`src/rtl/cw_pkg.sv`:
```
// cw_pkg: control-word layout, phase encoding and field encodings shared by the sequencer
package cw_pkg;
   localparam int CW_W = 33;
   localparam int ALU_EN_B = 32;
   localparam int ALU_BS_B = 31;
   localparam int ALU_FS_HI = 30;
   localparam int ALU_FS_LO = 26;
   localparam int RF_B_EN_B = 25;
   localparam int RF_SA_HI = 24;
   localparam int RF_SA_LO = 20;
   localparam int RF_SB_HI = 19;
   localparam int RF_SB_LO = 15;
   localparam int RF_DA_HI = 14;
   localparam int RF_DA_LO = 10;
   localparam int RF_W_B = 9;
   localparam int RAM_EN_B = 8;
   localparam int RAM_W_B = 7;
   localparam int PC_EN_B = 6;
   localparam int PC_FS_HI = 5;
   localparam int PC_FS_LO = 4;
   localparam int PC_IS_B = 3;
   localparam int STATUS_LD_B = 2;
   localparam int NS_HI = 1;
   localparam int NS_LO = 0;

   localparam logic [4:0] ALU_AND = 5'b00000;
   localparam logic [4:0] ALU_OR = 5'b00100;
   localparam logic [4:0] ALU_ADD = 5'b01000;

   localparam logic [1:0] PC_HOLD = 2'b00;
   localparam logic [1:0] PC_INC4 = 2'b01;

   typedef enum logic {FETCH = 1'b0, EXEC = 1'b1} phase_t;

   typedef struct packed {
      logic       alu_en;
      logic       alu_bs;
      logic [4:0] alu_fs;
      logic       rf_b_en;
      logic [4:0] rf_sa;
      logic [4:0] rf_sb;
      logic [4:0] rf_da;
      logic       rf_w;
      logic       ram_en;
      logic       ram_w;
      logic       pc_en;
      logic [1:0] pc_fs;
      logic       pc_is;
      logic       status_ld;
   } strobe_t;
endpackage

```
`src/rtl/cw_unpack.sv`:
```
// cw_unpack: splits a control word into datapath strobes, next micro-state and databus-enable count
import cw_pkg::*;

module cw_unpack (
   input  logic [CW_W-1:0] cw,
   output strobe_t         strb,
   output logic [1:0]      next_state,
   output logic [2:0]      bus_cnt
);
   // pure field split; the sequencer decides whether the fields reach the outputs
   always_comb begin
      strb.alu_en    = cw[ALU_EN_B];
      strb.alu_bs    = cw[ALU_BS_B];
      strb.alu_fs    = cw[ALU_FS_HI:ALU_FS_LO];
      strb.rf_b_en   = cw[RF_B_EN_B];
      strb.rf_sa     = cw[RF_SA_HI:RF_SA_LO];
      strb.rf_sb     = cw[RF_SB_HI:RF_SB_LO];
      strb.rf_da     = cw[RF_DA_HI:RF_DA_LO];
      strb.rf_w      = cw[RF_W_B];
      strb.ram_en    = cw[RAM_EN_B];
      strb.ram_w     = cw[RAM_W_B];
      strb.pc_en     = cw[PC_EN_B];
      strb.pc_fs     = cw[PC_FS_HI:PC_FS_LO];
      strb.pc_is     = cw[PC_IS_B];
      strb.status_ld = cw[STATUS_LD_B];
      next_state     = cw[NS_HI:NS_LO];
      bus_cnt        = 3'(cw[ALU_EN_B]) + 3'(cw[RF_B_EN_B]) + 3'(cw[RAM_EN_B]) + 3'(cw[PC_EN_B]);
   end
endmodule

```
`src/rtl/cw_sequencer.sv`:
```
// cw_sequencer: fetches instructions into IR and steps them through decoder control words
import cw_pkg::*;

module cw_sequencer #(
   parameter int MAX_STEPS = 4
) (
   input  logic        clock,
   input  logic        reset_n,
   output logic        imem_req,
   input  logic        imem_valid,
   input  logic [31:0] imem_rdata,
   input  logic        stall,
   input  logic [32:0] cw_in,
   output logic [31:0] ir,
   output logic [1:0]  state,
   output logic        alu_en,
   output logic        alu_bs,
   output logic [4:0]  alu_fs,
   output logic        rf_b_en,
   output logic [4:0]  rf_sa,
   output logic [4:0]  rf_sb,
   output logic [4:0]  rf_da,
   output logic        rf_w,
   output logic        ram_en,
   output logic        ram_w,
   output logic        pc_en,
   output logic [1:0]  pc_fs,
   output logic        pc_is,
   output logic        status_ld,
   output logic        bus_conflict,
   output logic        timeout
);
   localparam logic [2:0] LAST_STEP = 3'(MAX_STEPS - 1);

   phase_t      phase_q, phase_d;
   logic [31:0] ir_q, ir_d;
   logic [1:0]  state_q, state_d;
   logic [2:0]  step_q, step_d;
   strobe_t     strb_q, strb_d;
   logic        timeout_q, timeout_d;
   logic        bus_conflict_q, bus_conflict_d;
   logic        live_q;

   strobe_t     cw_strb;
   logic [1:0]  cw_ns;
   logic [2:0]  cw_bus_cnt;

   cw_unpack u_unpack (
      .cw         (cw_in),
      .strb       (cw_strb),
      .next_state (cw_ns),
      .bus_cnt    (cw_bus_cnt)
   );

   // live_q keeps the fetch request low while reset is held and until the first edge after it
   assign imem_req = live_q && phase_q == FETCH && !stall;

   // next-state: fetch handshake, one execute step per unstalled cycle, watchdog abort
   always_comb begin
      phase_d        = phase_q;
      ir_d           = ir_q;
      state_d        = state_q;
      step_d         = step_q;
      strb_d         = '0;
      timeout_d      = 1'b0;
      bus_conflict_d = bus_conflict_q;
      if (phase_q == FETCH) begin
         if (imem_req && imem_valid) begin
            ir_d    = imem_rdata;
            state_d = 2'b00;
            step_d  = 3'd0;
            phase_d = EXEC;
         end
      end else if (!stall) begin
         strb_d         = cw_strb;
         state_d        = cw_ns;
         step_d         = step_q + 3'd1;
         bus_conflict_d = bus_conflict_q || cw_bus_cnt > 3'd1;
         if (cw_ns == 2'b00) begin
            phase_d = FETCH;
         end else if (step_q == LAST_STEP) begin
            phase_d          = FETCH;
            state_d          = 2'b00;
            strb_d.rf_w      = 1'b0;
            strb_d.ram_w     = 1'b0;
            strb_d.status_ld = 1'b0;
            timeout_d        = 1'b1;
         end
      end
   end

   // all sequencer state and registered outputs, cleared asynchronously
   always_ff @(posedge clock or negedge reset_n) begin
      if (!reset_n) begin
         phase_q        <= FETCH;
         ir_q           <= '0;
         state_q        <= '0;
         step_q         <= '0;
         strb_q         <= '0;
         timeout_q      <= 1'b0;
         bus_conflict_q <= 1'b0;
         live_q         <= 1'b0;
      end else begin
         phase_q        <= phase_d;
         ir_q           <= ir_d;
         state_q        <= state_d;
         step_q         <= step_d;
         strb_q         <= strb_d;
         timeout_q      <= timeout_d;
         bus_conflict_q <= bus_conflict_d;
         live_q         <= 1'b1;
      end
   end

   assign ir           = ir_q;
   assign state        = state_q;
   assign alu_en       = strb_q.alu_en;
   assign alu_bs       = strb_q.alu_bs;
   assign alu_fs       = strb_q.alu_fs;
   assign rf_b_en      = strb_q.rf_b_en;
   assign rf_sa        = strb_q.rf_sa;
   assign rf_sb        = strb_q.rf_sb;
   assign rf_da        = strb_q.rf_da;
   assign rf_w         = strb_q.rf_w;
   assign ram_en       = strb_q.ram_en;
   assign ram_w        = strb_q.ram_w;
   assign pc_en        = strb_q.pc_en;
   assign pc_fs        = strb_q.pc_fs;
   assign pc_is        = strb_q.pc_is;
   assign status_ld    = strb_q.status_ld;
   assign timeout      = timeout_q;
   assign bus_conflict = bus_conflict_q;
endmodule

```
`config.mk`:
```
export PLATFORM = ihp-sg13g2
export DESIGN_NAME = cw_sequencer
export DESIGN_NICKNAME = d
export VERILOG_FILES = /design/src/rtl/cw_pkg.sv /design/src/rtl/cw_unpack.sv /design/src/rtl/cw_sequencer.sv
export SDC_FILE = /design/constraint.sdc
export NUM_CORES = 1
export LEC_CHECK = 0
export BUFFER_PORTS_ARGS = -buffer_cell sg13g2_buf_2
export CAP_MARGIN = 20
export CORE_MARGIN = 20
export CORE_UTILIZATION = 52
export DETAILED_ROUTE_END_ITERATION = 6
export PLACE_DENSITY_LB_ADDON = 0.08
export SLEW_MARGIN = 10
export SYNTH_ARGS = -nofsm -noshare
export SYNTH_HDL_FRONTEND = slang
export SYNTH_HIERARCHICAL = 1
export SYNTH_SLANG_ARGS = --single-unit
```
`constraint.sdc`:
```
create_clock -name clock -period 1.7 [get_ports clock]
set_input_delay 0 -clock clock [delete_from_list [all_inputs] [get_ports clock]]
set_output_delay 0 -clock clock [all_outputs]
set_load 0.005 [all_outputs]
```
After elaboration in Yosys (flattened, before gate mapping)
Index checks and enable logic that the tools add are counted.
{"block": "word_totals", "out_inout_bits": 68, "latch_bits": 0, "ram_bits": 0, "rom_bits": 0, "register_bits": 72, "wordCells": 65, "mem_count": 0}
{"block": "classes", "n_addsub": 4, "bitwise_logic": 2, "n_lt_le_gt_ge": 1, "n_eq_ne": 2, "multipliers": 0, "mux": 25, "div": 0, "n_shift": 0, "reduce_logical": 10}
{"cell": "$mux 31", "count": 2}
{"cell": "$mux 1", "count": 15}
{"cell": "$mux 2", "count": 5}
{"cell": "$mux 3", "count": 3}
{"cell": "$add 3x1->3", "count": 2}
{"cell": "$reduce_and 2->1", "count": 3}
{"cell": "$add 3x1->3 const B", "count": 1}
{"cell": "$eq 3x2->1 const B", "count": 1}
{"cell": "$gt 3x1->1 const B", "count": 1}
{"cell": "$logic_and 1x1->1", "count": 3}
{"cell": "$add 1x1->2", "count": 1}
{"cell": "$logic_not 2->1", "count": 1}
{"cell": "$ne 2x2->1 const B", "count": 1}
{"cell": "$not 1->1", "count": 2}
{"cell": "$reduce_bool 2->1", "count": 1}
{"cell": "$logic_not 1->1", "count": 1}
{"cell": "$logic_or 1x1->1", "count": 1}

Logic depth before layout (Yosys ltp)
Gate-level depths: netlist (run 1).
{"block": "logic_depth", "depth_word": 6, "mapped_depth": 6}

Hierarchy
The synthesis (run 1) kept the hierarchy.
{"mod": "cw_sequencer", "area_each_um2": 4840.8, "seq_area_each_um2": 3527.2, "cells_per_inst": 178, "n_inst": 1}
{"mod": "cw_unpack", "area_each_um2": 350.2, "seq_area_each_um2": 0.0, "cells_per_inst": 42, "n_inst": 1}

Worst setup path after synthesis (run 1)
Ideal clock, no wire load.
{"block": "synth_path", "path_kind": "reg2reg", "start": "register phase_q", "end": "register ir_q[10] (netlist: ir[10])", "slack_ps": 879, "setup_ps": 118, "required_ps": 1582, "arrival_ps": 703, "period_less_slack_ps": 821, "stages_incl_launch_ff": 7, "path_cell_list": "dfrbpq_1 > buf_4 > nor2_2 > nand3_1 > buf_4 > buf_8 > mux2_1"}
{"block": "synth_between", "elab_chain_len": 5}
{"item": "start: declaration", "line_no": "cw_sequencer.sv:35", "rtl": "phase_t phase_q, phase_d;"}
{"item": "start signal: assignment", "line_no": "cw_sequencer.sv:104", "rtl": "phase_q <= phase_d;"}
{"item": "$not 1->1 (no line) *"}
{"item": "$logic_and 1x1->1 (2 in a row)", "line_no": "cw_sequencer.sv:56", "rtl": "assign imem_req = live_q && phase_q == FETCH && !stall;"}
{"item": "$logic_and 1x1->1", "line_no": "cw_sequencer.sv:68", "rtl": "if (imem_req && imem_valid) begin"}
{"item": "$reduce_and 2->1 (no line) *"}
{"item": "end signal: assignment", "line_no": "cw_sequencer.sv:105", "rtl": "ir_q <= ir_d;"}
{"item": "end: declaration", "line_no": "cw_sequencer.sv:36", "rtl": "logic [31:0] ir_q, ir_d;"}
Mark *: on every way between the ends. The rest lies on a longest branch, timed or not.
A chain may end at the register's enable or synchronous reset.

Final worst setup path (run 1)
{"block": "layout_path", "start": "register phase_q", "end": "register ir_q[2] (netlist: ir[2])"}
Same word-level chain as after synthesis.

==> results.toml, run 1 <==
[route]
dr.pass1.iters = 4
wl_microns = 12980
wl_metal2_microns = 7921
drc = 0
wl_metal4_microns = 194
via_count = 2215
wl_per_cell_microns = 30.40
detail_route.iter0.violations = 90
detail-route-antenna-nets = 0
vias_per_cell = 5.187
metal3_length_microns = 4863

[power]
cellLeakagePower_nw = 185.9
power.density_nw_per_um2 = 714.0
ir_drop_v = 0.009132
total_power_mw = 5.524

[clock_network]
cts-buffers-inserted = 17
clock-sinks = 72
root_buffer = "buf_4"
clockBufferDepth = 2
cts_tree = "built"
htreeDepth = 4
cts_hold_buf = 69
cts_setup_buffers = 0
cts-resized-gates = 0
worstSkewPairLatency_ns = 0.33
clk_pin_slew_worst_paths_ns = 0.03

[hold_path]
min_path_type = "in -> reg"
whs_endpoint = "rf_sb[4]$_DFF_PN0_"
whs_path_depth = 3
hold_start = "cw_in[19]"

[worst_setup_path]
worstPathMaxFanout = 8
cpLargestDelayFamily = "buffers and inverters"
path_buf_inv = 2
path_class = "reg -> reg"
max_stage_delay_ns = 0.23
worstRegToRegCells = 5
critPathArrivalTime_ns = 1.39
rr_startpoint = "phase_q$_DFF_PN0_"
r2r-end = "ir[2]$_DFFE_PN0P_"
slowest_stage = "nand3_1"
critPathRequiredTime_ns = 1.90
startpoint = "phase_q$_DFF_PN0_"
cp-start-kind = "flop"
worstPathCellList = "nor2_2, nand3_1, buf_1, buf_2, mux2_1"
end_kind = "flop"
r2r_setup_slack_ns = 0.51

[sta]
slew_viol_final = 0
finalCritPeriodShare = 0.6995
finalHoldViolations = 0
tightest_slew_ns = 0.2424
fmax_ghz = 0.8409
drv_fanout = 1
finClkSkew_ns = 0.004116
fin_crit_ns = 1.189
relSlewSlack = 0.9033
tns_ns = 0
finalSetupViolCount = 0
rsz0062_at_grt = "false"

[grt]
grt_max_degree = 17
grt_pass1_vias = 2290
antenna_found_initial = 0
grt-ovfl-total = 0
grt_pass1_wl_microns = 18580
grtUsageTotal = 0.09118

[placed_design]
numPortBuffers = 136
place_hpwl_microns = 8351
gp_congestion = 0.5591

[floorplanning]
num_rows = 25
start_util = 0.5509
fp.dieW_microns = 139.5
io_pins = 137
core_sq_um = 9344
die-area_sq_um = 19460
tap_cells = 0
die_h_microns = 139.5

[synth]
yosysWarnings = 4
synth_fp_nets = 286
netlist_instances = 217
netlist_area_sq_um = 5147
syn_avg_cell_area_sq_um = 23.72

[job]
drv_cap = 0

[layout]
nFillCells = 305
syn_to_final_growth_pct = 50.30
finalNetCount = 490
drive_gt1_frac = 0.3747
diodes = 0

[status]
status = "finished with violations"
violations = "max-fanout violations"
==> area by class of cell <==
class | count | area [sq um] | share of cell area
clock buffers | 17 | 391.9 | 0.05066
flip-flops and latches | 72 | 3527 | 0.4559
tie cells | 1 | 7.258 | 0.0009381
multi-input cells | 100 | 1234 | 0.1595
clock inverters | 8 | 43.55 | 0.005629
repair buffers | 226 | 2517 | 0.3253
inverters | 3 | 16.33 | 0.002111
==> tightest hold or removal path, stage by stage <==
cell,delay (ns)
dlygate4sd3_1,0.36
buf_2,0.07
and2_1,0.06
==> cell usage in the layout (no fill, tap or decap), types with 5 or more instances in the layout <==
cell type / count
and2_1: 31
buf_2: 138
buf_1: 19
buf_8: 16
mux2_1: 34
inv_1: 11
dlygate4sd3_1: 69
nor2_1: 6
dfrbpq_1: 72
a21oi_1: 5
==> how the worst max path moves through the flow <==
| stage | cells after the start | to | slack, ns |
|---|---|---|---|
| after floorplan | 6 | ir[10]$_DFFE_PN0P_ | 0.88 |
| after detailed placement | 5 | ir[2]$_DFFE_PN0P_ | 0.55 |
| final | 5 | ir[2]$_DFFE_PN0P_ | 0.51 |
| after global placement | 5 | ir[3]$_DFFE_PN0P_ | 0.61 |
| after global routing | 5 | ir[2]$_DFFE_PN0P_ | 0.46 |
| after CTS | 5 | ir[7]$_DFFE_PN0P_ | 0.53 |
==> where the power goes <==
part | switching, mW | internal (mW)
clock | 0.448 | 0.721
sequential | 0.198 | 3.04
combinational | 0.440 | 0.676
total | 1.09 | 4.44
==> metrics by stage <==
| step | instance area, sq um | cells | hold WS, ns | setup slack (ns) | util |
|---|---|---|---|---|---|
| 2_1_floorplan | 5147 | 217 | 0.08833 | 0.8793 | - |
| 5_1_grt | 7737 | 427 | 0.1759 | 0.4623 | 0.8280 |
| 3_5_place_dp | 6174 | 333 | 0.1505 | 0.5510 | 0.6608 |
| 4_1_cts | 7737 | 427 | 0.1766 | 0.5336 | 0.8280 |
| 3_3_place_gp | 6174 | 333 | 0.1475 | 0.6131 | 0.6608 |
| 6_report | 7737 | 427 | 0.2008 | 0.5108 | 0.8280 |
==> registers in the layout, summed over array words and instances (netlist names) <==
signal / count
timeout: 1
bus_conflict: 1
phase_q: 1
step_q: 3
ram_en: 1
rf_b_en: 1
ram_w: 1
pc_is: 1
pc_en: 1
rf_sb: 5
alu_en: 1
state: 2
rf_w: 1
alu_fs: 5
live_q: 1
pc_fs: 2
rf_sa: 5
rf_da: 5
alu_bs: 1
ir: 32
status_ld: 1
==> per-layer routing <==
metal / GRT usage / part of all wire
Metal2: 0.2649 / 0.61
Metal3: 0.1187 / 0.37
Metal4: 0 / 0.015
Metal5: 0 / 0
Power figures use the tool's default switching activity.
==> run 2: changes to the inputs <==
--- a/config.mk
+++ b/config.mk
@@ -8,7 +8,7 @@
 export BUFFER_PORTS_ARGS = -buffer_cell sg13g2_buf_2
 export CAP_MARGIN = 20
 export CORE_MARGIN = 20
-export CORE_UTILIZATION = 52
+export CORE_UTILIZATION = 43
 export DETAILED_ROUTE_END_ITERATION = 6
 export PLACE_DENSITY_LB_ADDON = 0.08
 export SLEW_MARGIN = 10
==> constraint.sdc (replaced) <==
create_clock -name clock -period 1 [get_ports clock]
set_input_delay 0 -clock clock [delete_from_list [all_inputs] [get_ports clock]]
set_output_delay 0 -clock clock [all_outputs]
set_load 0.005 [all_outputs]
==> results.toml, run 2 (same netlist as run 1, synthesis figures left out) <==
[status]
status = "finished with violations"
violations = "max-fanout violations"

[route]
detail_route.iter0.violations = 93
dr.pass1.iters = 4
detail-route-antenna-nets = 0
wl_per_cell_microns = 27.81
vias_per_cell = 5.046
drc = 0
wl_microns = 12120
via_count = 2200

[worst_setup_path]
critPathArrivalTime_ns = 1.15
critPathRequiredTime_ns = 1.21
r2r-end = "ir[14]$_DFFE_PN0P_"
worstPathMaxFanout = 8
r2r_setup_slack_ns = 0.06
rr_startpoint = "phase_q$_DFF_PN0_"
end_kind = "flop"
path_class = "reg -> reg"
cp-start-kind = "flop"
worstRegToRegCells = 5

[clock_network]
cts_setup_buffers = 0
clk_pin_slew_worst_paths_ns = 0.03
cts_tree = "built"
clock-sinks = 72
root_buffer = "buf_4"
worstSkewPairLatency_ns = 0.33
cts-buffers-inserted = 17
clockBufferDepth = 2
htreeDepth = 4

[sta]
finClkSkew_ns = 0.002408
fin_crit_ns = 0.9392
rsz0062_at_grt = "true"
finalCritPeriodShare = 0.9392
drv_fanout = 1
relSlewSlack = 0.9089
fmax_ghz = 1.065
fin_ws_ns = 0.06082
slew_viol_final = 0
finalHoldViolations = 0
tightest_slew_ns = 0.2284
finalHoldWorstSlack_ns = 0.1922
finalSetupViolCount = 0

[floorplanning]
die-area_sq_um = 22320
fp.dieW_microns = 149.4
start_util = 0.4463
io_pins = 137
die_h_microns = 149.4
core_sq_um = 11530
num_rows = 28
tap_cells = 0

[placed_design]
dpl_worst_slack_ns = 0.07320
place_hpwl_microns = 8358
numPortBuffers = 136
dp_cells = 342
gp_congestion = 0.5279

[hold_path]
hold_start = "cw_in[7]"
whs_endpoint = "ram_w$_DFF_PN0_"
whs_path_depth = 4
min_path_type = "in -> reg"

[layout]
drive_gt1_frac = 0.3876
nFillCells = 502
post-route-util = 0.6822
finalNetCount = 499
diodes = 0
final_common_cell = "buf_2"
largest_reg_flops = 32
mostFrequentLayoutCells = "buf_2 (143), dfrbpq_1 (72), dlygate4sd3_1 (69)"
syn_to_final_growth_pct = 52.84
final_cells = 436

[power]
power.density_nw_per_um2 = 1190
total_power_mw = 9.364
cellLeakagePower_nw = 310.3
ir_drop_v = 0.01144

[grt]
grt_max_degree = 17
antenna_found_initial = 0
grtUsageTotal = 0.07464
grt_pass1_vias = 2395
grt_pass1_wl_microns = 17490
grt-ovfl-total = 0

[job]
drv_cap = 0
==> run 2: cell count changes in the layout (fill, tap and decap cells not counted), sizes merged <==
cell / before / now
buf: 174 / 183
==> run 2: cell type report <==
type / count / area [sq um] / share of cell area
clock buffers: 17 / 391.9 / 0.04982
clock inverters: 8 / 43.55 / 0.005535
flip-flops and latches: 72 / 3527 / 0.4483
multi-input cells: 100 / 1234 / 0.1568
tie cells: 1 / 7.258 / 0.0009225
inverters: 3 / 16.33 / 0.002076
repair buffers: 235 / 2647 / 0.3365
==> run 2: timing repair <==
item / CTS / global route
hold buffers: 69 / 0
gates resized for setup: 0 / 1
hold endpoints to repair: 73 / 0
endpoints found under the setup margin: 0 / 10
==> run 2: worst max-delay path, stage by stage, from the launching register on <==
cell and delay, ns:
dfrbpq_1 0.20, nor2_2 0.08, nand3_1 0.11, buf_4 0.12
buf_1 0.14, mux2_1 0.17
==> run 2: power by group <==
part,internal [mW],switching (mW)
combinational,1.22,0.706
sequential,5.17,0.293
clock,1.23,0.752
total,7.61,1.75
==> run 2: metal layers <==
layer	vias up	GRT usage	wire [microns]
Metal1	1169	-	-
Metal2	1004	0.2052	6969
Metal3	27	0.1048	4943
Metal4	0	0.001049	210
Metal5	-	0	0
==> run 2: worst max path at each step <==
stage,cells past startpoint,from,endpoint
detailed placement,5,phase_q$_DFF_PN0_,ir[27]$_DFFE_PN0P_
floorplan,6,phase_q$_DFF_PN0_,ir[10]$_DFFE_PN0P_
finish,5,phase_q$_DFF_PN0_,ir[14]$_DFFE_PN0P_
CTS,5,phase_q$_DFF_PN0_,ir[27]$_DFFE_PN0P_
global route,5,phase_q$_DFF_PN0_,ir[5]$_DFFE_PN0P_
global placement,5,phase_q$_DFF_PN0_,ir[27]$_DFFE_PN0P_
==> run 2: stage by stage <==
stage	area (sq um)	setup TNS, ns
2_1_floorplan	5147	0
3_3_place_gp	6303	0
3_5_place_dp	6303	0
4_1_cts	7865	0
5_1_grt	7867	-0.03085
6_report	7867	0
